The PDK used here is IHP SG13G2 with a modified .lib file: the timing, capacitance and power values were changed, while the .lef, .gds and wire RC files are unchanged. All results below are for the modified .lib, and differ from what the original PDK gives.

### src/rtl/k_and_s_pkg.sv
// k_and_s_pkg: shared K&S decoded-opcode type used by the decoder and control unit
package k_and_s_pkg;
  typedef enum logic [3:0] {
    I_NOP, I_LOAD, I_STORE, I_MOVE, I_ADD, I_SUB, I_AND, I_OR,
    I_BRANCH, I_BZERO, I_BNZERO, I_BNEG, I_BNNEG, I_BOV, I_BNOV, I_HALT
  } decoded_instruction_type;
endpackage

### src/rtl/ks_control_unit_mc_if.sv
// ks_control_unit_mc_if: flag/debug inputs and datapath enables of the K&S control unit
// master: control unit side (samples flags/step/resume, drives enables, halt, instr_done)
// slave : datapath/debug side
interface ks_control_unit_mc_if;
  logic zero_op, neg_op, unsigned_overflow, signed_overflow, step, resume;
  logic branch, pc_enable, ir_enable, write_reg_enable, addr_sel, c_sel;
  logic flags_reg_enable, ram_write_enable, halt, instr_done;
  logic [1:0] operation;
  modport master (
    input  zero_op, neg_op, unsigned_overflow, signed_overflow, step, resume,
    output branch, pc_enable, ir_enable, write_reg_enable, addr_sel, c_sel,
           flags_reg_enable, ram_write_enable, halt, instr_done, operation
  );
  modport slave (
    output zero_op, neg_op, unsigned_overflow, signed_overflow, step, resume,
    input  branch, pc_enable, ir_enable, write_reg_enable, addr_sel, c_sel,
           flags_reg_enable, ram_write_enable, halt, instr_done, operation
  );
endinterface

### src/rtl/ks_control_unit_mc.sv
// ks_control_unit_mc: multi-cycle K&S control FSM with fetch/memory wait states and single-step
// Ports: clk, rst (async, active-high), decoded_instruction (current opcode),
//        bus (flags, step, resume in; datapath enables, operation, halt, instr_done out),
//        instr_count (only with KS_PERF_CNT_EN defined: completed-instruction counter).
module ks_control_unit_mc
  import k_and_s_pkg::*;
#(
  parameter int unsigned FETCH_WAIT = 0,
  parameter int unsigned MEM_WAIT   = 0,
  parameter bit          OV_SIGNED  = 1'b0
) (
  input  logic                    clk,
  input  logic                    rst,
  input  decoded_instruction_type decoded_instruction,
`ifdef KS_PERF_CNT_EN
  output logic [31:0]             instr_count,
`endif
  ks_control_unit_mc_if.master    bus
);
  typedef enum logic [2:0] {FETCH, LOAD_IR, DECODE, EXEC, MEM, MEM_WB, HALTED} state_t;
  state_t state, nxt;
  logic [3:0] cnt, cnt_nxt;
  logic cmp, take, ovf;
  logic [1:0] alu_op;
  always_comb begin
    ovf = OV_SIGNED ? bus.signed_overflow : bus.unsigned_overflow;
    alu_op = (decoded_instruction == I_AND) ? 2'b01 :
             (decoded_instruction == I_SUB) ? 2'b11 :
             (decoded_instruction inside {I_OR, I_MOVE}) ? 2'b10 : 2'b00;
    take = (decoded_instruction == I_BRANCH) ||
           (decoded_instruction == I_BZERO  &&  bus.zero_op) ||
           (decoded_instruction == I_BNZERO && !bus.zero_op) ||
           (decoded_instruction == I_BNEG   &&  bus.neg_op) ||
           (decoded_instruction == I_BNNEG  && !bus.neg_op) ||
           (decoded_instruction == I_BOV    &&  ovf) ||
           (decoded_instruction == I_BNOV   && !ovf);
    nxt = state;
    cnt_nxt = cnt;
    cmp = 1'b0;
    bus.branch = 1'b0;
    bus.pc_enable = 1'b0;
    bus.ir_enable = 1'b0;
    bus.write_reg_enable = 1'b0;
    bus.addr_sel = 1'b0;
    bus.c_sel = 1'b0;
    bus.flags_reg_enable = 1'b0;
    bus.ram_write_enable = 1'b0;
    bus.operation = 2'b00;
    bus.halt = 1'b0;
    case (state)
      FETCH: if (cnt != '0) cnt_nxt = cnt - 1'b1; else nxt = LOAD_IR;
      LOAD_IR: begin
        bus.ir_enable = 1'b1;
        bus.pc_enable = 1'b1;
        nxt = DECODE;
      end
      DECODE: case (decoded_instruction)
        I_ADD, I_SUB, I_AND, I_OR, I_MOVE: begin
          bus.operation = alu_op;
          nxt = EXEC;
        end
        I_LOAD, I_STORE: begin
          bus.addr_sel = 1'b1;
          nxt = MEM;
        end
        I_HALT: nxt = HALTED;
        // branches and unknown opcodes both finish here; take is 0 for non-branches
        default: begin
          bus.branch = take;
          bus.pc_enable = take;
          cmp = 1'b1;
        end
      endcase
      EXEC: begin
        bus.write_reg_enable = 1'b1;
        bus.operation = alu_op;
        bus.flags_reg_enable = decoded_instruction != I_MOVE;
        cmp = 1'b1;
      end
      MEM: begin
        bus.addr_sel = 1'b1;
        bus.c_sel = decoded_instruction == I_LOAD;
        if (cnt != '0) cnt_nxt = cnt - 1'b1; else nxt = MEM_WB;
      end
      MEM_WB: begin
        bus.addr_sel = decoded_instruction inside {I_LOAD, I_STORE};
        bus.c_sel = decoded_instruction == I_LOAD;
        bus.write_reg_enable = decoded_instruction == I_LOAD;
        bus.ram_write_enable = decoded_instruction == I_STORE;
        cmp = 1'b1;
      end
      HALTED: begin
        bus.halt = 1'b1;
        if (bus.resume) nxt = FETCH;
      end
      default: nxt = FETCH;
    endcase
    if (cmp) nxt = bus.step ? HALTED : FETCH;
    // the wait counter is armed on entry to FETCH/MEM; after reset it is 0, so the first fetch is one cycle
    if (nxt != state) cnt_nxt = (nxt == FETCH) ? 4'(FETCH_WAIT) : (nxt == MEM) ? 4'(MEM_WAIT) : cnt;
    bus.instr_done = cmp || (state == DECODE && decoded_instruction == I_HALT);
  end
  always_ff @(posedge clk or posedge rst) begin
    if (rst) begin
      state <= FETCH;
      cnt <= '0;
    end else begin
      state <= nxt;
      cnt <= cnt_nxt;
    end
  end
`ifdef KS_PERF_CNT_EN
  always_ff @(posedge clk or posedge rst) begin
    if (rst) instr_count <= '0;
    else if (bus.instr_done) instr_count <= instr_count + 1'b1;
  end
`endif
endmodule

### src/flat_wrapper.sv
// flat-port wrapper written by rule: the top's interface ports become plain ports
module ks_control_unit_mc_flat import k_and_s_pkg::*;
#(
  parameter int unsigned FETCH_WAIT = 0,
  parameter int unsigned MEM_WAIT   = 0,
  parameter bit          OV_SIGNED  = 1'b0
)
  (clk, rst, decoded_instruction, bus_zero_op, bus_neg_op, bus_unsigned_overflow, bus_signed_overflow, bus_step, bus_resume, bus_branch, bus_pc_enable, bus_ir_enable, bus_write_reg_enable, bus_addr_sel, bus_c_sel, bus_flags_reg_enable, bus_ram_write_enable, bus_halt, bus_instr_done, bus_operation);
  ks_control_unit_mc_if bus_i ();
  input  logic clk;
  input  logic rst;
  input  decoded_instruction_type decoded_instruction;
  input wire logic [$bits(bus_i.zero_op)-1:0] bus_zero_op;
  input wire logic [$bits(bus_i.neg_op)-1:0] bus_neg_op;
  input wire logic [$bits(bus_i.unsigned_overflow)-1:0] bus_unsigned_overflow;
  input wire logic [$bits(bus_i.signed_overflow)-1:0] bus_signed_overflow;
  input wire logic [$bits(bus_i.step)-1:0] bus_step;
  input wire logic [$bits(bus_i.resume)-1:0] bus_resume;
  output wire logic [$bits(bus_i.branch)-1:0] bus_branch;
  output wire logic [$bits(bus_i.pc_enable)-1:0] bus_pc_enable;
  output wire logic [$bits(bus_i.ir_enable)-1:0] bus_ir_enable;
  output wire logic [$bits(bus_i.write_reg_enable)-1:0] bus_write_reg_enable;
  output wire logic [$bits(bus_i.addr_sel)-1:0] bus_addr_sel;
  output wire logic [$bits(bus_i.c_sel)-1:0] bus_c_sel;
  output wire logic [$bits(bus_i.flags_reg_enable)-1:0] bus_flags_reg_enable;
  output wire logic [$bits(bus_i.ram_write_enable)-1:0] bus_ram_write_enable;
  output wire logic [$bits(bus_i.halt)-1:0] bus_halt;
  output wire logic [$bits(bus_i.instr_done)-1:0] bus_instr_done;
  output wire logic [$bits(bus_i.operation)-1:0] bus_operation;
  assign bus_i.zero_op = bus_zero_op;
  assign bus_i.neg_op = bus_neg_op;
  assign bus_i.unsigned_overflow = bus_unsigned_overflow;
  assign bus_i.signed_overflow = bus_signed_overflow;
  assign bus_i.step = bus_step;
  assign bus_i.resume = bus_resume;
  assign bus_branch = bus_i.branch;
  assign bus_pc_enable = bus_i.pc_enable;
  assign bus_ir_enable = bus_i.ir_enable;
  assign bus_write_reg_enable = bus_i.write_reg_enable;
  assign bus_addr_sel = bus_i.addr_sel;
  assign bus_c_sel = bus_i.c_sel;
  assign bus_flags_reg_enable = bus_i.flags_reg_enable;
  assign bus_ram_write_enable = bus_i.ram_write_enable;
  assign bus_halt = bus_i.halt;
  assign bus_instr_done = bus_i.instr_done;
  assign bus_operation = bus_i.operation;
  ks_control_unit_mc #(.FETCH_WAIT(FETCH_WAIT), .MEM_WAIT(MEM_WAIT), .OV_SIGNED(OV_SIGNED)) u_core (.clk(clk), .rst(rst), .decoded_instruction(decoded_instruction), .bus(bus_i));
endmodule
### config.mk
export PLATFORM = ihp-sg13g2
export DESIGN_NAME = ks_control_unit_mc_flat
export DESIGN_NICKNAME = d
export VERILOG_FILES = /design/src/rtl/k_and_s_pkg.sv /design/src/rtl/ks_control_unit_mc_if.sv /design/src/rtl/ks_control_unit_mc.sv /design/src/flat_wrapper.sv
export SDC_FILE = /design/constraint.sdc
export NUM_CORES = 1
export LEC_CHECK = 0
export ABC_AREA = 1
export BUFFER_PORTS_ARGS = -buffer_cell sg13g2_buf_2
export CORE_AREA = 18 18 81 84
export CTS_BUF_LIST = sg13g2_buf_4
export DETAILED_ROUTE_END_ITERATION = 6
export DIE_AREA = 0 0 99 102
export LIB_FILES = /design/modified/sg13g2_stdcell_typ_1p20V_25C.lib
export PLACE_DENSITY = 0.57
export SLEW_MARGIN = 25
export SYNTH_ARGS = -nofsm -noshare
export SYNTH_HDL_FRONTEND = slang
export SYNTH_SLANG_ARGS = --single-unit
export TNS_END_PERCENT = 30
### constraint.sdc
create_clock -name clk -period 1.7 [get_ports clk]
set_clock_uncertainty 0.1 [all_clocks]
set_input_delay 0.425 -clock clk [delete_from_list [all_inputs] [get_ports clk]]
set_output_delay 0.425 -clock clk [all_outputs]
set_load 0.005 [all_outputs]
### ihp-sg13g2_excerpts/config.mk
# From ihp-sg13g2/config.mk (excerpt)
# The design's config.mk overrides what is set with ?=.
export DONT_USE_CELLS += \
sg13g2_lgcp_1 \
sg13g2_sighold \
sg13g2_slgcp_1 \
sg13g2_dfrbp_2
export CORE_MARGIN ?= 17.5
export PLACE_DENSITY ?= 0.65
export MIN_ROUTING_LAYER    ?= Metal2
export MAX_ROUTING_LAYER    ?= Metal5
### ihp-sg13g2_excerpts/tech.lef
# From ihp-sg13g2/lef/sg13g2_tech.lef (excerpt)
LAYER Metal2
  TYPE ROUTING ;
  DIRECTION VERTICAL ;
  PITCH 0.48 ;
  WIDTH 0.20 ;
END Metal2
LAYER Metal3
  TYPE ROUTING ;
  DIRECTION HORIZONTAL ;
  PITCH 0.42 ;
  WIDTH 0.20 ;
END Metal3
LAYER Metal4
  TYPE ROUTING ;
  DIRECTION VERTICAL ;
  PITCH 0.48 ;
  WIDTH 0.20 ;
END Metal4
LAYER Metal5
  TYPE ROUTING ;
  DIRECTION HORIZONTAL ;
  PITCH 0.42 ;
  WIDTH 0.20 ;
END Metal5
# From ihp-sg13g2/lef/sg13g2_stdcell.lef (excerpt)
SITE CoreSite
  CLASS CORE ;
  SIZE 0.48 BY 3.78 ;
END CoreSite
### ihp-sg13g2_excerpts/setRC.tcl
# From ihp-sg13g2/setRC.tcl (excerpt)
# kohm/um and pF/um, for estimates until the routed wires are extracted.
set_layer_rc -layer Metal2 -resistance 2.53519E-03 -capacitance 1.69121E-04
set_layer_rc -layer Metal3 -resistance 1.54329E-03 -capacitance 1.82832E-04
set_layer_rc -layer Metal4 -resistance 6.31424E-04 -capacitance 1.66454E-04
set_layer_rc -layer Metal5 -resistance 6.84051E-04 -capacitance 8.57431E-05
set_wire_rc -signal -resistance 2.07259E-03 -capacitance 1.73072E-04
set_wire_rc -clock -resistance 2.48603E-03 -capacitance 1.44812E-04
### ihp-sg13g2_excerpts/modified/cells.lib
/* modified .lib: these are not the original PDK's values */
/* Excerpt of the modified library that the flow read. Cells: for some kinds of gate, the type with
   the most total area after synthesis (run 1). Some cells of the worst setup path after layout (run
   1) are included. Some of that path's arcs have their delay table, with only the index points near
   the path's slews and loads. Where several tables fit an arc's edges, the slowest sets its delay;
   tables that set no delay on this path are left out. Further tables are examples, with their first
   few index points only. Everything else is left out. */
/* /design/modified/sg13g2_stdcell_typ_1p20V_25C.lib (modified) */
library (sg13g2_stdcell_typ_1p20V_25C) {
  delay_model : table_lookup;
  capacitive_load_unit (1,pf);
  leakage_power_unit : "1pW";
  time_unit : "1ns";
  voltage_unit : "1V";
  nom_voltage : 1.2;
  power_lut_template (POWER_7x7ds1) {
    variable_1 : input_transition_time;
    variable_2 : total_output_net_capacitance;
  }
  lu_table_template (TIMING_DELAY_7x7ds1) {
    variable_1 : input_net_transition;
    variable_2 : total_output_net_capacitance;
  }
  power_lut_template (passive_POWER_7x1ds1) {
    variable_1 : input_transition_time;
  }
  cell (sg13g2_a21oi_1) {
    area : 9.072;
    cell_leakage_power : 152.254;
    pin (Y) {
      direction : "output";
      function : "!((A1*A2)+B1)";
      max_capacitance : 0.3;
      timing () {
        related_pin : "B1";
        timing_sense : negative_unate;
        timing_type : combinational;
        when : "(A1 * !A2)";
        cell_rise (TIMING_DELAY_7x7ds1) {
          index_1 ("0.0186, 0.0966");
          index_2 ("0.001, 0.0234, 0.039");
          values ( \
            "0.0482345, 0.193891, 0.292621", \
            "0.0779069, 0.2323, 0.3313" \
          );
        }
      }
    }
    pin (A1) {
      direction : "input";
      capacitance : 0.00316462;
    }
    pin (A2) {
      direction : "input";
      capacitance : 0.00320196;
    }
    pin (B1) {
      direction : "input";
      capacitance : 0.0030222;
    }
  }
  cell (sg13g2_and2_1) {
    area : 9.072;
    cell_leakage_power : 191.278;
    pin (X) {
      direction : "output";
      function : "(A*B)";
      max_capacitance : 0.3;
      timing () {
        related_pin : "A";
        timing_sense : positive_unate;
        timing_type : combinational;
        cell_rise (TIMING_DELAY_7x7ds1) {
          index_1 ("0.0186, 0.0966");
          index_2 ("0.001, 0.0234");
          values ( \
            "0.0556899, 0.113469", \
            "0.0827292, 0.141326" \
          );
        }
      }
    }
    pin (A) {
      direction : "input";
      capacitance : 0.00259341;
    }
    pin (B) {
      direction : "input";
      capacitance : 0.00258684;
    }
  }
  cell (sg13g2_buf_16) {
    area : 45.36;
    pin (X) {
      direction : "output";
      function : "A";
      max_capacitance : 4.8;
      timing () {
        related_pin : "A";
        timing_sense : positive_unate;
        timing_type : combinational;
        cell_rise (TIMING_DELAY_7x7ds1) {
          index_1 ("0.0186, 0.0966");
          index_2 ("0.001, 0.3744, 0.624");
          values ( \
            "0.0649247, 0.150733, 0.201843", \
            "0.108588, 0.19578, 0.246783" \
          );
        }
      }
    }
    pin (A) {
      direction : "input";
      capacitance : 0.0160269;
    }
  }
  cell (sg13g2_buf_2) {
    area : 9.072;
    pin (X) {
      direction : "output";
      function : "A";
      max_capacitance : 0.6;
      timing () {
        related_pin : "A";
        timing_sense : positive_unate;
        timing_type : combinational;
        cell_rise (TIMING_DELAY_7x7ds1) {
          index_1 ("0.0186, 0.0966, 0.174");
          index_2 ("0.001, 0.0468");
          values ( \
            "0.0650392, 0.146394", \
            "0.10847, 0.191079", \
            "0.13657, 0.220898" \
          );
        }
      }
    }
    pin (A) {
      direction : "input";
      capacitance : 0.0024621;
    }
  }
  cell (sg13g2_buf_8) {
    area : 23.5872;
    cell_leakage_power : 955.912;
    pin (X) {
      direction : "output";
      function : "A";
      max_capacitance : 2.4;
    }
    pin (A) {
      direction : "input";
      capacitance : 0.00805183;
    }
  }
  cell (sg13g2_dfrbpq_1) {
    area : 48.9888;
    cell_leakage_power : 602.409;
    pin (Q) {
      direction : "output";
      function : "IQ";
      max_capacitance : 0.3;
      timing () {
        related_pin : "CLK";
        timing_sense : non_unate;
        timing_type : rising_edge;
        cell_rise (TIMING_DELAY_7x7ds1) {
          index_1 ("0.0186, 0.0966, 0.174");
          index_2 ("0.001, 0.0234");
          values ( \
            "0.14537, 0.206047", \
            "0.180311, 0.241523", \
            "0.204183, 0.265283" \
          );
        }
      }
    }
    pin (CLK) {
      direction : "input";
      capacitance : 0.00279738;
      internal_power () {
        rise_power (passive_POWER_7x1ds1) {
          index_1 ("0.0186, 0.0966, 0.174");
          values ( \
            "0.0124829, 0.0120464, 0.0120762" \
          );
        }
      }
    }
    pin (D) {
      direction : "input";
      capacitance : 0.00143382;
    }
    pin (RESET_B) {
      direction : "input";
      capacitance : 0.00513753;
    }
    ff (IQ,IQN) {
      clear : "RESET_B'";
      clocked_on : "CLK";
      next_state : "D";
    }
  }
  cell (sg13g2_inv_1) {
    area : 5.4432;
    cell_leakage_power : 70.5636;
    pin (Y) {
      direction : "output";
      function : "!(A)";
      max_capacitance : 0.3;
      timing () {
        related_pin : "A";
        timing_sense : negative_unate;
        timing_type : combinational;
        cell_rise (TIMING_DELAY_7x7ds1) {
          index_1 ("0.0186, 0.0966");
          index_2 ("0.001, 0.0234, 0.039");
          values ( \
            "0.0185082, 0.0764072, 0.115323", \
            "0.0358501, 0.114641, 0.155108" \
          );
        }
      }
    }
    pin (A) {
      direction : "input";
      capacitance : 0.0031542;
    }
  }
  cell (sg13g2_nand2_1) {
    area : 7.2576;
    cell_leakage_power : 61.7467;
    pin (Y) {
      direction : "output";
      function : "!(A*B)";
      max_capacitance : 0.3;
      internal_power () {
        related_pin : "B";
        rise_power (POWER_7x7ds1) {
          index_1 ("0.0186, 0.0966");
          index_2 ("0.001, 0.0234");
          values ( \
            "0.00333758, 0.00359002", \
            "0.00307656, 0.0033571" \
          );
        }
      }
    }
    pin (A) {
      direction : "input";
      capacitance : 0.00337654;
    }
    pin (B) {
      direction : "input";
      capacitance : 0.0034844;
    }
  }
  cell (sg13g2_nand2_2) {
    area : 10.8864;
    pin (Y) {
      direction : "output";
      function : "!(A*B)";
      max_capacitance : 0.6;
      timing () {
        related_pin : "A";
        timing_sense : negative_unate;
        timing_type : combinational;
        cell_fall (TIMING_DELAY_7x7ds1) {
          index_1 ("0.174, 0.3294");
          index_2 ("0.001, 0.0468");
          values ( \
            "0.0749697, 0.255245", \
            "0.094656, 0.325397" \
          );
        }
      }
    }
    pin (A) {
      direction : "input";
      capacitance : 0.0065422;
    }
    pin (B) {
      direction : "input";
      capacitance : 0.00668436;
    }
  }
  cell (sg13g2_nor2_1) {
    area : 7.2576;
    cell_leakage_power : 68.8265;
    pin (Y) {
      direction : "output";
      function : "!(A+B)";
      max_capacitance : 0.3;
      internal_power () {
        related_pin : "B";
        rise_power (POWER_7x7ds1) {
          index_1 ("0.0186, 0.0966");
          index_2 ("0.001, 0.0234, 0.039");
          values ( \
            "0.00259791, 0.00308382, 0.00308673", \
            "0.00250089, 0.00278923, 0.00283054" \
          );
        }
      }
    }
    pin (A) {
      direction : "input";
      capacitance : 0.00428736;
    }
    pin (B) {
      direction : "input";
      capacitance : 0.00411587;
    }
  }
  cell (sg13g2_nor2_2) {
    area : 10.8864;
    pin (Y) {
      direction : "output";
      function : "!(A+B)";
      max_capacitance : 0.3;
      timing () {
        related_pin : "B";
        timing_sense : negative_unate;
        timing_type : combinational;
        cell_rise (TIMING_DELAY_7x7ds1) {
          index_1 ("0.0186, 0.0966, 0.174, 0.3294");
          index_2 ("0.001, 0.0234");
          values ( \
            "0.0385155, 0.123153", \
            "0.0639653, 0.16522", \
            "0.077061, 0.2004", \
            "0.0952226, 0.254196" \
          );
        }
        cell_fall (TIMING_DELAY_7x7ds1) {
          index_1 ("0.0966, 0.174");
          index_2 ("0.001, 0.0234");
          values ( \
            "0.0479053, 0.107942", \
            "0.0602414, 0.139951" \
          );
        }
      }
    }
    pin (A) {
      direction : "input";
      capacitance : 0.00818268;
    }
    pin (B) {
      direction : "input";
      capacitance : 0.00790209;
    }
  }
  cell (sg13g2_o21ai_1) {
    area : 9.072;
    cell_leakage_power : 172.23;
    pin (Y) {
      direction : "output";
      function : "!((A1+A2)*B1)";
      max_capacitance : 0.3;
      timing () {
        related_pin : "A1";
        timing_sense : negative_unate;
        timing_type : combinational;
        cell_rise (TIMING_DELAY_7x7ds1) {
          index_1 ("0.0186, 0.0966, 0.174");
          index_2 ("0.001, 0.0234, 0.039");
          values ( \
            "0.0855571, 0.286243, 0.42366", \
            "0.122046, 0.327721, 0.4655", \
            "0.145772, 0.363219, 0.501503" \
          );
        }
      }
    }
    pin (A1) {
      direction : "input";
      capacitance : 0.00354013;
    }
    pin (A2) {
      direction : "input";
      capacitance : 0.00350763;
    }
    pin (B1) {
      direction : "input";
      capacitance : 0.00337011;
    }
  }
  cell (sg13g2_or2_1) {
    area : 9.072;
    cell_leakage_power : 90.767;
    pin (X) {
      direction : "output";
      function : "(A+B)";
      max_capacitance : 0.3;
      timing () {
        related_pin : "A";
        timing_sense : positive_unate;
        timing_type : combinational;
        cell_rise (TIMING_DELAY_7x7ds1) {
          index_1 ("0.0186, 0.0966");
          index_2 ("0.001, 0.0234, 0.039");
          values ( \
            "0.0597487, 0.129681, 0.17572", \
            "0.0991422, 0.16963, 0.215725" \
          );
        }
      }
    }
    pin (A) {
      direction : "input";
      capacitance : 0.00283906;
    }
    pin (B) {
      direction : "input";
      capacitance : 0.00264169;
    }
  }
  cell (sg13g2_xor2_1) {
    area : 14.5152;
    cell_leakage_power : 210.691;
    pin (X) {
      direction : "output";
      function : "(A^B)";
      max_capacitance : 0.3;
      timing () {
        related_pin : "B";
        timing_sense : positive_unate;
        timing_type : combinational;
        when : "!A";
        cell_rise (TIMING_DELAY_7x7ds1) {
          index_1 ("0.0186, 0.0966");
          index_2 ("0.001, 0.0234, 0.039");
          values ( \
            "0.085339, 0.231816, 0.333127", \
            "0.121041, 0.269993, 0.372163" \
          );
        }
      }
    }
    pin (A) {
      direction : "input";
      capacitance : 0.00792847;
    }
    pin (B) {
      direction : "input";
      capacitance : 0.00708714;
    }
  }
}
The following results are with the modified .lib, not the original.
; ---- Cells and area after synthesis (run 1), for the excerpt's cell types
[synth_cell_usage]
columns = cell, count, area_um2
row1 = dfrbpq_1, 7, 342.9
row2 = nand2_1, 21, 152.4
row3 = nor2_1, 15, 108.9
row4 = inv_1, 18, 98.0
row5 = a21oi_1, 9, 81.6
row6 = and2_1, 6, 54.4
row7 = nand2_2, 5, 54.4
row8 = buf_8, 1, 23.6
row9 = nor2_2, 2, 21.8
row10 = or2_1, 2, 18.1
row11 = xor2_1, 1, 14.5
row12 = o21ai_1, 1, 9.1
row13 = types not in the excerpt (11), 27, 286.7
row14 = all cells, 115, 1266.5

; ---- Worst setup path after layout (run 1), arc by arc
; With extracted wires. A load is pins plus wire; the timer also models wire resistance, so a delay can differ from the table's value at that load.
[layout_launch]
path_type = input port to output port
port_arrival_ns = 0.4250
[layout_arcs]
columns = cell, pins, edges, wire_delay_in_ns, input_transition_ns, fanout, load_pF, arc_delay_ns, t_out_ns
row1 = buf_16, A to X, rise to rise, 0.0005, 0.0010, 4, 0.0264, 0.0608, 0.4863
row2 = xor2_1, B to X, rise to rise, 0.0003, 0.0227, 3, 0.0176, 0.1955, 0.6821
row3 = nand2_2, A to Y, rise to fall, 0.0002, 0.1904, 3, 0.0174, 0.1432, 0.8254
row4 = nor2_2, B to Y, fall to rise, 0.0003, 0.1092, 1, 0.0136, 0.1250, 0.9508
row5 = nor2_2, B to Y, rise to fall, 0.0002, 0.1047, 2, 0.0089, 0.0711, 1.0221
row6 = a21oi_1, B1 to Y, fall to rise, 0.0001, 0.0449, 1, 0.0033, 0.0733, 1.0955
row7 = buf_2, A to X, rise to rise, 0.0000, 0.0624, 1, 0.0079, 0.1018, 1.1972
[layout_capture]
t_arrival_ns = 1.1974
required_time_ns = 1.1750
setup_slack_ns = -0.0224

The following results are with the modified .lib, not the original.
==> results list, run 1 <==
- The tightest hold path in the finished design has a slack of about 240 ps.
* Area share of the largest cell type after synthesis: 0.271
* DP HPWL: 2.33 mm
* Number of well-tap cells placed: 0
* H-tree levels: 1
- For this run, the number of Yosys warnings is 1.
- RSZ-0062 raised after global routing: true
- Of the total synthesized cell area, the portion taken by AND, OR, NAND and NOR gates is 0.473.
- Compared with the post-synthesis result, the final layout area differs by 53.6%.
* Post-route DRC: 0
- Clock tree synthesis found a total of 7 sinks.
- The number of nets in the synthesized netlist is 127.
* Mapped Cells: approximately 120
* Number of hold violations in the final report: 0
- Setup violations remaining at the end of the flow were counted as 1.
* Period minus WS final: about 1700 ps
- Hold-fix buffers at CTS: 0
- Final setup TNS: -22.4 ps
- CP startpoint kind: primary input
- After synthesis, the largest family of logic cells by area is simple AND/OR/NAND/NOR gates.
- For the worst setup path, the data required time is ~1200 ps.
* Crit path DAT: around 1200 ps
* Worst setup slack after placement: -112 ps
- Latest clock arrival within the worst-skew pair: between 150 and 200 ps
* Fraction of final layout cells sized beyond drive strength 1: 0.362
- After floorplanning, the core was sized to cover around 4000 sq um.
- Num CTS Buffers: 3
- The max-fanout violation count was 0.
* LEAKAGE: 131 nW
* Wire length after detailed routing: between 3 and 4 mm
* Residual antenna-violating net count after detailed routing: 0
- In this run, the number of DRC markers left after iteration 0 of detailed routing was 67.
- In the synthesized netlist the dominant register cell turns out to be sg13g2_dfrbpq_1.
- Class of the most critical setup path: in2out
- After synthesis, the most frequently instantiated cells are sg13g2_nand2_1 (21), sg13g2_inv_1 (18), sg13g2_nor2_1 (15).
- Number of register bits inferred by synthesis: 7
* Most frequent cell after synthesis: sg13g2_nand2_1
* Highest Clock Rate: between 500 and 600 MHz
- The via count of the first global-routing pass came to approximately 850.
* Hold Crit Class: reg2reg
- Across the run, the number of max-cap violations was 0.
* Global-route wire length before repair: between 4 and 5 mm
- Power spread over the standard cell area amounts to between 700 and 800 nW/um^2.
- Final RePlAce weighted congestion: between 0.5 and 0.6
- The die is between 90 and 100 um wide.
- The number of antenna violations at the first check in global routing is 0.
* Slew headroom: 0.924
- Setup slack on the critical path of the routed design comes to -22.4 ps.
- Clock tree root driver cell: sg13g2_buf_4
- The detailed router placed ~900 vias in this run.
* Die Footprint: around 10000 sq um
- Metal4 WL: about 150 um
- GRT Residual Overflow: 0
- In this run the deepest clock path goes through 2 buffers.
- After layout, the design draws a total of 1.42 mW.
- Number of library cell types mapped by synthesis: 23
* Max-slew violations: 0
- Portion of netlist area occupied by mux cells: 0
* Antenna cells: 0
- Entering global routing, the biggest net connects 8 pins.
* Average routed wire per standard cell: 18.8 um
- Metal2 WL: about 1.9 mm
* Sequential fraction of the synthesis area: 0.271
* Routed Metal3 length: about 1.3 mm
* Worst-path clk slew: about 40 ps
- TritonCTS built the clock tree.
* Final period util: 1.01
* Maximum fanout count along the critical path: 4
- The count of buffers added on input and output ports is 22.
- Initial DRT Pass Iterations: 4
- After synthesis the cells add up to 1270 sq um.
- Failing checks: negative setup slack
* Leading post-synthesis cells by cell area: sg13g2_dfrbpq_1 (27%), sg13g2_nand2_1 (12%), sg13g2_nor2_1 (8.6%)
- Worst-margin pin slew: 190 ps
* Category of the worst setup path capture point: primary output
- Max IR drop VDD: slightly below 8 mV
* Initial cell density of the core: 0.316
* Net count, final: 187
- Number of primary I/O pins: 24
- In this run the vertical extent of the chip is just over 100 um.
- The biggest area contributor in the post-synthesis netlist is sg13g2_dfrbpq_1.
- For this run, the total global-route usage over all layers was measured as 0.0432.
- The post-synthesis compound-gate area fraction came to 0.129.
* Status: finished with violations
* Parity-gate share of the synthesized area counting xor and xnor cells: 0.0115
- Standard-cell row count: 17
- After detailed routing, the number of vias per cell comes to between 5 and 6.
- Synthesized area divided by synthesized cell count: about 11 sq um
metal layers:
layer,part of all wire,global-route usage
Metal4,0.046,0
Metal3,0.38,0.0621
Metal5,0.0037,0
Metal2,0.57,0.116
registers in the layout, summed over array words and instances, names as in the netlist:
register and cells:
u_core.cnt 4, u_core.state 3
kinds of logic (layout without fill, tap and decap cells):
logic type,after synthesis,in the layout
AOI/OAI and AO/OA,15,15
buffers and inverters,22,81
and+or+nand+nor,70,70
DFF,7,7
xor gates and xnor gates,1,1
area by class of cell:
type,count,area [sq um]
clock buffers,3,43.5
clock inverters,1,5.44
fillers,255,2060
inverters,21,136
multi-input cells,86,822
flip-flops and latches,7,347
repair buffers,56,591
where the power goes:
group          total [mW]  switching [mW]  internal, mW
Sequential          0.432          0.0466         0.386
Combinational       0.875           0.426         0.449
Clock               0.113          0.0386        0.0738
Total                1.42           0.511         0.909
what timing repair did:
action | 4_1_cts | 5_1_grt
resized for setup | 10 | 21
setup endpoints to repair | 5 | 10
setup buffers | 7 | 10
pin swaps | 7 | 16
final timing paths:
path / start / endpoint / slack [ps] / depth (start not counted)
worst min register to register: u_core.cnt[0]$_DFFE_PP0P_ / u_core.cnt[0]$_DFFE_PP0P_ / 240 / 2
worst min-delay path: u_core.cnt[0]$_DFFE_PP0P_ / u_core.cnt[0]$_DFFE_PP0P_ / 240 / 2
worst max-delay path: decoded_instruction[0] / bus_addr_sel / -20 / 7
max in group asynchronous: rst / u_core.state[1]$_DFF_PP0_ / 1000 / 2
worst max register to register: u_core.state[1]$_DFF_PP0_ / u_core.cnt[3]$_DFFE_PP0P_ / 140 / 12
min in group asynchronous: rst / u_core.cnt[1]$_DFFE_PP0P_ / 480 / 2
worst max-delay path, cell delays in order:
cell and delay [ps]:
sg13g2_buf_16 60, sg13g2_xor2_1 200, sg13g2_nand2_2 140, sg13g2_nor2_2 130
sg13g2_nor2_2 70, sg13g2_a21oi_1 70, sg13g2_buf_2 100
through the flow:
step / utilization / cells / cell area (sq um)
5_1_grt: 0.485 / 174 / 1950
6_report: 0.485 / 174 / 1950
3_5_place_dp: 0.390 / 153 / 1570
3_3_place_gp: 0.390 / 153 / 1570
2_1_floorplan: - / 115 / 1270
4_1_cts: 0.444 / 164 / 1780
placed cells by master (no fill, tap or decap), types with 3 or more instances in the layout:
master and instances:
sg13g2_nor2_1 10, sg13g2_buf_2 20, sg13g2_and2_1 3, sg13g2_inv_1 16
sg13g2_inv_2 3, sg13g2_nand4_1 3, sg13g2_buf_4 4, sg13g2_nand3_1 6
sg13g2_a21oi_2 6, sg13g2_dfrbpq_1 5, sg13g2_nand2_1 18, sg13g2_buf_1 29
sg13g2_nor2b_1 4, sg13g2_inv_4 3, sg13g2_buf_8 4, sg13g2_nor2_2 7
sg13g2_nand2_2 8, sg13g2_a21oi_1 7, sg13g2_and2_2 3
(Power assumes the default switching activity.)
==> run 2: changes to the inputs <==
--- a/config.mk
+++ b/config.mk
@@ -8,7 +8,6 @@
 export ABC_AREA = 1
 export BUFFER_PORTS_ARGS = -buffer_cell sg13g2_buf_2
 export CORE_AREA = 18 18 81 84
-export CTS_BUF_LIST = sg13g2_buf_4
 export DETAILED_ROUTE_END_ITERATION = 6
 export DIE_AREA = 0 0 99 102
 export LIB_FILES = /design/modified/sg13g2_stdcell_typ_1p20V_25C.lib
The following results are with the modified .lib, not the original.
==> run 2 against run 1 <==
  * The run still ends with negative setup slack unresolved
  * Register-to-register slack about the same
  * Flip-flop and latch count unchanged
  * Sequential power about the same
  * Cell area decreased by 0.84%
  * Final cell count unchanged
  * Global-route usage about the same
  * Via count increased by 0.11%
  * Critical path type unchanged
  * Critical endpoint unchanged
  * Highest routed layer unchanged
==> results list, run 2 (synthesized netlist as in run 1, its figures left out) <==
- Syn-to-layout area delta: 52.3%
- The area of the core is 4010 sq um (unchanged).
- In the final layout, the registers with the most flip-flops are u_core.cnt: 4 flops, u_core.state: 3 flops.
- Antenna cells: 0 (unchanged)
* Clock tree root driver cell: sg13g2_buf_2
* Delay of the slowest cell on the worst path: 200 ps (about the same)
- Initial cell density of the core: 0.316 (unchanged)
- The actual transition at the worst max-transition pin came to 191 ps (+0.230 ps).
- The number of CTS-inserted buffers was 3 (unchanged).
- Max-slew violations: 0 (unchanged)
- The number of remaining DRC errors is 0 (unchanged).
- Initial antenna violation count: 0 (unchanged)
- Leaving out fill and tap cells, the most frequent cell in the layout is sg13g2_buf_1.
- The final number of hold-violating endpoints is 0 (unchanged).
- The leakage power is 131 nW (about the same).
- The final wirelength came to 3.26 mm (-0.34%).
* Total Routing Usage GR: 0.0435 (+0.000313)
* Area taken by multi-input logic gates: 822 sq um (unchanged)
- H-tree levels: 1 (unchanged)
- STA classifies the critical path startpoint as a primary input.
* Number of sinks driven by the clock tree: 7 (unchanged)
- The number of hold buffers added after cts came to 0 (unchanged).
- The internal power is 0.875 mW (-3.8%).
- Average routed wire per standard cell: 18.8 um (-0.34%)
* Initial DRT Pass Iterations: 4 (unchanged)
- The insertion delay to the later sink of the worst-skew pair came to 180 ps (about the same).
- Worst setup slack after placement: -112 ps (unchanged)
* Combinational share of power: 0.631 (+0.015)
- The time the final worst path needs with I/O delays and setup came to 1710 ps (-14.3 ps).
* Pwr/cell area: 719 nW/um^2 (-1.5%)
- The timing-limited maximum frequency came to 585 MHz (+0.84%).
- Number of vias after detailed routing: 897 (+0.11%)
- The relative max-transition margin is 0.924 (about the same).
* Register name with the most flops: u_core.cnt
- Status: finished with violations
* Class of the most critical setup path: in2out
- The count of buffers from port buffering is 22 (unchanged).
- Leaving out fill and tap cells, the most frequent cells in the layout are sg13g2_buf_1 (29), sg13g2_buf_2 (23), sg13g2_nand2_1 (18).
* Post-layout instance count excluding filler cells: 174 (unchanged)
- DP HPWL: 2.33 mm (unchanged)
- The placed instance area came to 1570 sq um (unchanged).
- Longest Clk Path Bufs: 2 (unchanged)
- The post-route fraction of the period consumed by the critical path is 1.00 (-0.00842).
- The tightest hold margin was 246 ps (+3.09 ps).
* Max FFs per register: 4 (unchanged)
- Cell family contributing the most delay on the critical path: simple AND/OR/NAND/NOR gates
- Final core utilization: 0.481 (-0.00407)
- Die Footprint: 10100 sq um (unchanged)
- The post-route standard cell area excluding fillers was 1930 sq um (-0.84%).
- The clock slew at the register clock pins of the worst setup and hold paths came to 50 ps (about the same).
- The cell count after placement was 153 (unchanged).
- The final setup violation count is 1 (unchanged).
- Net Sw Power: 0.512 mW (+0.17%)
* Clock share of power: 0.058 (-0.021)
- The total power of the final layout is 1.39 mW (-2.4%).
* Iteration-0 DRC Markers: 68 (+1.5%)
- The die outline width was 99 um (unchanged).
* Combined buffer and inverter count along the critical path: 2 (unchanged)
- Final setup TNS: -8.04 ps (+14.3 ps)
* Global-route wire length before repair: 4.97 mm (+0.44%)
- STA classifies the critical path endpoint as a primary output.
- The final reports fail on negative setup slack.
- Setup repair after global routing could not meet its margin everywhere.
* Post-route worst setup slack: -8.04 ps (+14.3 ps)
- Die outline height: 102 um (unchanged)
* Cell type of the slowest stage on the worst timing path: sg13g2_xor2_1
* Max IR drop VDD: 7.91 mV (about the same)
* Pin count of the biggest net entering global routing: 8 (unchanged)
- The filler cell count in the final layout came to 259 (+1.6%).
* Hold Crit Class: reg2reg
- Clock tree from TritonCTS: done
- Sequential share of power: 0.311 (+0.006)
* GRT Residual Overflow: 0 (unchanged)
- The number of antenna-violating nets in the routed design was 0 (unchanged).
* Max_cap viols: 0 (unchanged)
- The arrival time reported for the critical path endpoint came to 1180 ps (-20 ps).
- The post-detailed-route via-to-cell ratio is 5.16 (+0.11%).
* Flip-flop and latch area: 347 sq um (unchanged)
- The data required time of the critical path came to 1170 ps (about the same).
- Proportion of total power due to net switching: 0.369 (+0.00930)
- Standard-cell row count: 17 (unchanged)
* Cell with the most instances on the worst path: sg13g2_nor2_2
* Final RePlAce weighted congestion: 0.513 (unchanged)
- Number of well-tap cells placed: 0 (unchanged)
- The max-fanout violation count was 0 (unchanged).
- The via count of the first global-routing pass was 848 (+0.24%).
- Number of primary I/O pins: 24 (unchanged)
- The largest driver fanout on the critical path is 4 (unchanged).
- Walking the worst path, the cells encountered are buf_16 -> xor2_1 -> nand2_2 -> nor2_2 -> nor2_2 -> a21oi_1 -> buf_2.
- Net count, final: 187 (unchanged)
- The share of final-layout standard cells stronger than drive strength 1 was 0.362 (unchanged).
-- run 2: changes by cell type in the layout (fill, tap and decap cells not counted) --
cell / change
sg13g2_buf_2: +3
sg13g2_buf_4: -3
-- run 2: area by class of cell --
cell class | count | share of cell area
Timing Repair Buffer | 56 | 0.307
Clock inverter | 1 | 0.00282
Clock buffer | 3 | 0.0141
Inverter | 21 | 0.0706
Multi-Input combinational cell | 86 | 0.426
Sequential cell | 7 | 0.180
-- run 2: worst paths after layout --
kind                                             end  depth (start not counted)                       from  slack (ps)
setup / recovery                        bus_addr_sel                          7     decoded_instruction[0]          -8
hold reg to reg            u_core.cnt[0]$_DFFE_PP0P_                          2  u_core.cnt[0]$_DFFE_PP0P_         250
setup reg to reg           u_core.cnt[3]$_DFFE_PP0P_                         11  u_core.state[1]$_DFF_PP0_         140
max in group asynchronous  u_core.state[1]$_DFF_PP0_                          2                        rst         990
hold / removal             u_core.cnt[0]$_DFFE_PP0P_                          2  u_core.cnt[0]$_DFFE_PP0P_         250
min in group asynchronous  u_core.cnt[1]$_DFFE_PP0P_                          2                        rst         490
-- run 2: worst reg2reg max path: cells and delay by family (launching register included) --
family                 cells  stage delay [ps]
flip-flops                 1              220
AND/OR/NAND/NOR            5              560
AO/OA/AOI/OAI              4              420
buffers and inverters      2              170
-- run 2: repair_timing --
item,CTS,global route
resized for setup,10,21
pin swaps,7,16
setup buffers,7,10
endpoints found under the setup margin,5,10
endpoints found under the hold margin,0,0
-- run 2: power by group through the flow --
stage | clock, mW | combinational (mW) | sequential, mW
after floorplan | 0 | 0.609 | 0.420
after global routing | 0.0897 | 0.970 | 0.439
after detailed placement | 0 | 0.724 | 0.430
final | 0.0799 | 0.875 | 0.432
after CTS | 0.0816 | 0.765 | 0.430
after global placement | 0 | 0.714 | 0.430
-- run 2: metal layers --
| metal | vias up | routed length [um] | track usage | share of wire |
|---|---|---|---|---|
| Metal1 | 484 | - | - | - |
| Metal2 | 390 | 1900 | 0.116 | 0.58 |
| Metal3 | 21 | 1240 | 0.0632 | 0.38 |
| Metal4 | 2 | 111 | 0 | 0.034 |
| Metal5 | - | 13 | 0 | 0.0040 |
==> run 3: changes to the inputs <==
--- a/config.mk
+++ b/config.mk
@@ -7,11 +7,13 @@
 export LEC_CHECK = 0
 export ABC_AREA = 1
 export BUFFER_PORTS_ARGS = -buffer_cell sg13g2_buf_2
+export CELL_PAD_IN_SITES_DETAIL_PLACEMENT = 0
+export CELL_PAD_IN_SITES_GLOBAL_PLACEMENT = 1
 export CORE_AREA = 18 18 81 84
 export DETAILED_ROUTE_END_ITERATION = 6
 export DIE_AREA = 0 0 99 102
 export LIB_FILES = /design/modified/sg13g2_stdcell_typ_1p20V_25C.lib
-export PLACE_DENSITY = 0.57
+export PLACE_DENSITY = 0.74
 export SLEW_MARGIN = 25
 export SYNTH_ARGS = -nofsm -noshare
 export SYNTH_HDL_FRONTEND = slang
The following results are with the modified .lib, not the original.
==> run 3 against run 2 <==
  * The flow now finishes without violations
  * Combinational power shrank 5.5%
  * Hold slack gained 36 ps
  * Die area is the same
  * Global-route usage shrank 0.14 points
  * Total power shrank 3.5%
  * Maximum frequency grew 0.49%
  * Sequential power is essentially flat
  * Cell area shrank 3.5%
  * Non-clock buffer count shrank 2
  * Clock-buffer cell count is the same
  * Final cell count shrank 1.1%
  * First-iteration DRC count shrank 35%
==> results list, run 3 (synthesized netlist as in run 1, its figures left out) <==
* Status: complete, no violations
- The largest individual stage delay along the critical path comes from the cell sg13g2_nor2_2.
- The placement row count was 17 (unchanged).
- Launch instance of the worst min-delay path: u_core.cnt[0]$_DFFE_PP0P_
- Hold depth: 2 (unchanged)
- The die area was 10100 sq um (unchanged).
- The count of buffers from port buffering was 22 (unchanged).
* Max IR drop VDD: 18.6 mV (+130%)
- Clock tree root driver cell: sg13g2_buf_2
* Longest Clk Path Bufs: 2 (unchanged)
- Metal4 WL: 69 um (-38%)
* Setup slack, reg-to-reg: 120 ps (-20 ps)
* CP startpoint kind: primary input
* Antenna cells: 0 (unchanged)
- The largest driver fanout on the critical path was 4 (unchanged).
- Net count, final: 185 (-1.1%)
* Total Routing Usage GR: 0.0421 (-0.00136)
- Clock tree from TritonCTS: done
* Logic depth of the worst register-to-register path: 12 (+1)
- The number of tapcells came to 0 (unchanged).
- Worst reg2reg startpoint: u_core.state[1]$_DFF_PP0_
- Worst Hold Path EP: u_core.cnt[0]$_DFFE_PP0P_
- GRT Residual Overflow: 0 (unchanged)
* H-tree levels: 1 (unchanged)
* Cell family contributing the most delay on the critical path: simple AND/OR/NAND/NOR gates
- Iteration-0 DRC Markers: 44 (-35%)
- STA classifies the critical path endpoint as a primary output.
- Compared with the post-synthesis result, the final layout area differs by 47.0%.
- The share of final-layout standard cells stronger than drive strength 1 is 0.360 (-0.00160).
* Pwr/cell area: 719 nW/um^2 (about the same)
- Max_cap viols: 0 (unchanged)
- Combined buffer and inverter count along the critical path: 4 (+2)
- The pin count of the biggest net entering global routing is 8 (unchanged).
- The critical path goes through buf_2 -> inv_2 -> nor2_2 -> nand2_1 -> and2_2 -> a21oi_2 -> and2_2 -> inv_2 -> buf_2.
- Initial DRT Pass Iterations: 4 (unchanged)
- The tightest hold margin came to 281 ps (+35.5 ps).
* Crit path DAT: 1170 ps (about the same)
- Latest clock arrival within the worst-skew pair: 180 ps (about the same)
* Final setup violating endpoints: 0 (-1)
- Number of vias after detailed routing: 869 (-3.1%)
* Residual antenna-violating net count after detailed routing: 0 (unchanged)
* Core footprint: 4010 sq um (unchanged)
- Fillcell total: 269 (+3.9%)
* Hold-fix buffers at CTS: 0 (unchanged)
* Horizontal die dimension: 99 um (unchanged)
- Slew headroom: 0.925 (+0.00104)
* Final period util: 1.00 (-0.00489)
- The floorplan die height came to 102 um (unchanged).
* Initial antenna violation count: 0 (unchanged)
- Class of the most critical setup path: in2out
- Worst-path clk slew: 50 ps (about the same)
- End of the worst register-to-register path: u_core.cnt[3]$_DFFE_PP0P_
- The cell count after placement is 157 (+2.6%).
- Highest Clock Rate: 588 MHz (+0.49%)
- Total power consumption of the routed design: 1.34 mW (-3.5%)
* Register name with the most flops: u_core.cnt
* Vias in the first global route: 837 (-1.3%)
- The routed length on Metal2 was 1.84 mm (-3.3%).
* Average routed wire per standard cell: 17.7 um (-5.7%)
* Number of primary I/O pins: 24 (unchanged)
* Wire length after detailed routing: 3.04 mm (-6.7%)
- Number of vias per cell: 5.05 (-2.0%)
- Most frequent standard cell in the layout excluding fill and tap cells: sg13g2_buf_1
- In the final layout, the registers with the most flip-flops are u_core.cnt: 4 flops, u_core.state: 3 flops.
- The number of remaining DRC errors was 0 (unchanged).
- Max FFs per register: 4 (unchanged)
- The leakage power is 130 nW (-0.33%).
- RSZ-0062 raised after global routing: true
* Num CTS Buffers: 3 (unchanged)
- The actual transition at the worst max-transition pin was 188 ps (-2.60 ps).
- The max-fanout violation count was 0 (unchanged).
* Number of hold violations in the final report: 0 (unchanged)
* Post-layout instance count excluding filler cells: 172 (-1.1%)
- Final RePlAce weighted congestion: 0.509 (-0.74%)
- The final setup TNS is 0 ps (+8.04 ps).
- The half-perimeter wire length after detailed placement is 2.38 mm (+2.4%).
* Required time of the critical path: 1170 ps (about the same)
- Routed Metal3 length: 1.14 mm (-8.3%)
* Global-route wire length before repair: 4.88 mm (-1.8%)
- The min-delay analysis places its worst path in the category reg2reg.
* Period minus WS final: 1700 ps (-8.31 ps)
- In the layout the commonest cells are sg13g2_buf_1 (28), sg13g2_buf_2 (26), sg13g2_nand2_1 (20).
- Initial cell density of the core: 0.316 (unchanged)
* Number of sinks driven by the clock tree: 7 (unchanged)
* Max-slew violations: 0 (unchanged)
- The largest stage delay on the critical path came to 120 ps (-80 ps).
-- run 3: area by class of cell --
type	count	area (sq um)	area share
clock buffers	3	27.2	0.0146
clock inverters	1	5.44	0.00292
inverters	21	129	0.0692
multi-input cells	86	829	0.445
flip-flops and latches	7	345	0.185
repair buffers	54	526	0.283
-- run 3: what timing repair did --
item	in CTS	in global routing
endpoints found under the hold margin	0	0
endpoints found under the setup margin	5	9
setup buffers	8	3
resized for setup	11	16
pin swaps	6	14
-- run 3: metrics by stage --
step | setup WS, ps | utilization | instance area, sq um
2_1_floorplan | 136 | - | 1270
3_3_place_gp | -70.7 | 0.398 | 1590
3_5_place_dp | -118 | 0.398 | 1590
4_1_cts | -18.1 | 0.444 | 1780
5_1_grt | -50.0 | 0.464 | 1860
6_report | 0.272 | 0.464 | 1860
-- run 3: per-layer routing --
metal	vias up	track usage	part of all wire
Metal4	0	0	0.023
Metal3	15	0.0587	0.37
Metal5	-	0	0
Metal1	480	-	-
Metal2	374	0.116	0.60
-- run 3: report_power, final --
| part | total [mW] | switching (mW) | internal, mW |
|---|---|---|---|
| clock network | 0.0796 | 0.0388 | 0.0407 |
| logic | 0.827 | 0.413 | 0.414 |
| registers | 0.432 | 0.0496 | 0.382 |
| total | 1.34 | 0.501 | 0.837 |
-- run 3: how the worst max path moves through the flow --
stage,to,from,cells past startpoint
4_1_cts,bus_operation[1],decoded_instruction[3],8
3_5_place_dp,u_core.cnt[3]$_DFFE_PP0P_,decoded_instruction[1],11
3_3_place_gp,bus_addr_sel,decoded_instruction[1],7
2_1_floorplan,u_core.cnt[3]$_DFFE_PP0P_,decoded_instruction[0],11
6_report,bus_instr_done,decoded_instruction[3],9
5_1_grt,bus_instr_done,decoded_instruction[3],9
-- run 3: worst min-delay path: stages (launching register included) --
cell             delay (ps)
sg13g2_dfrbpq_1         210
sg13g2_nand2_1           70
sg13g2_nand2_1           70
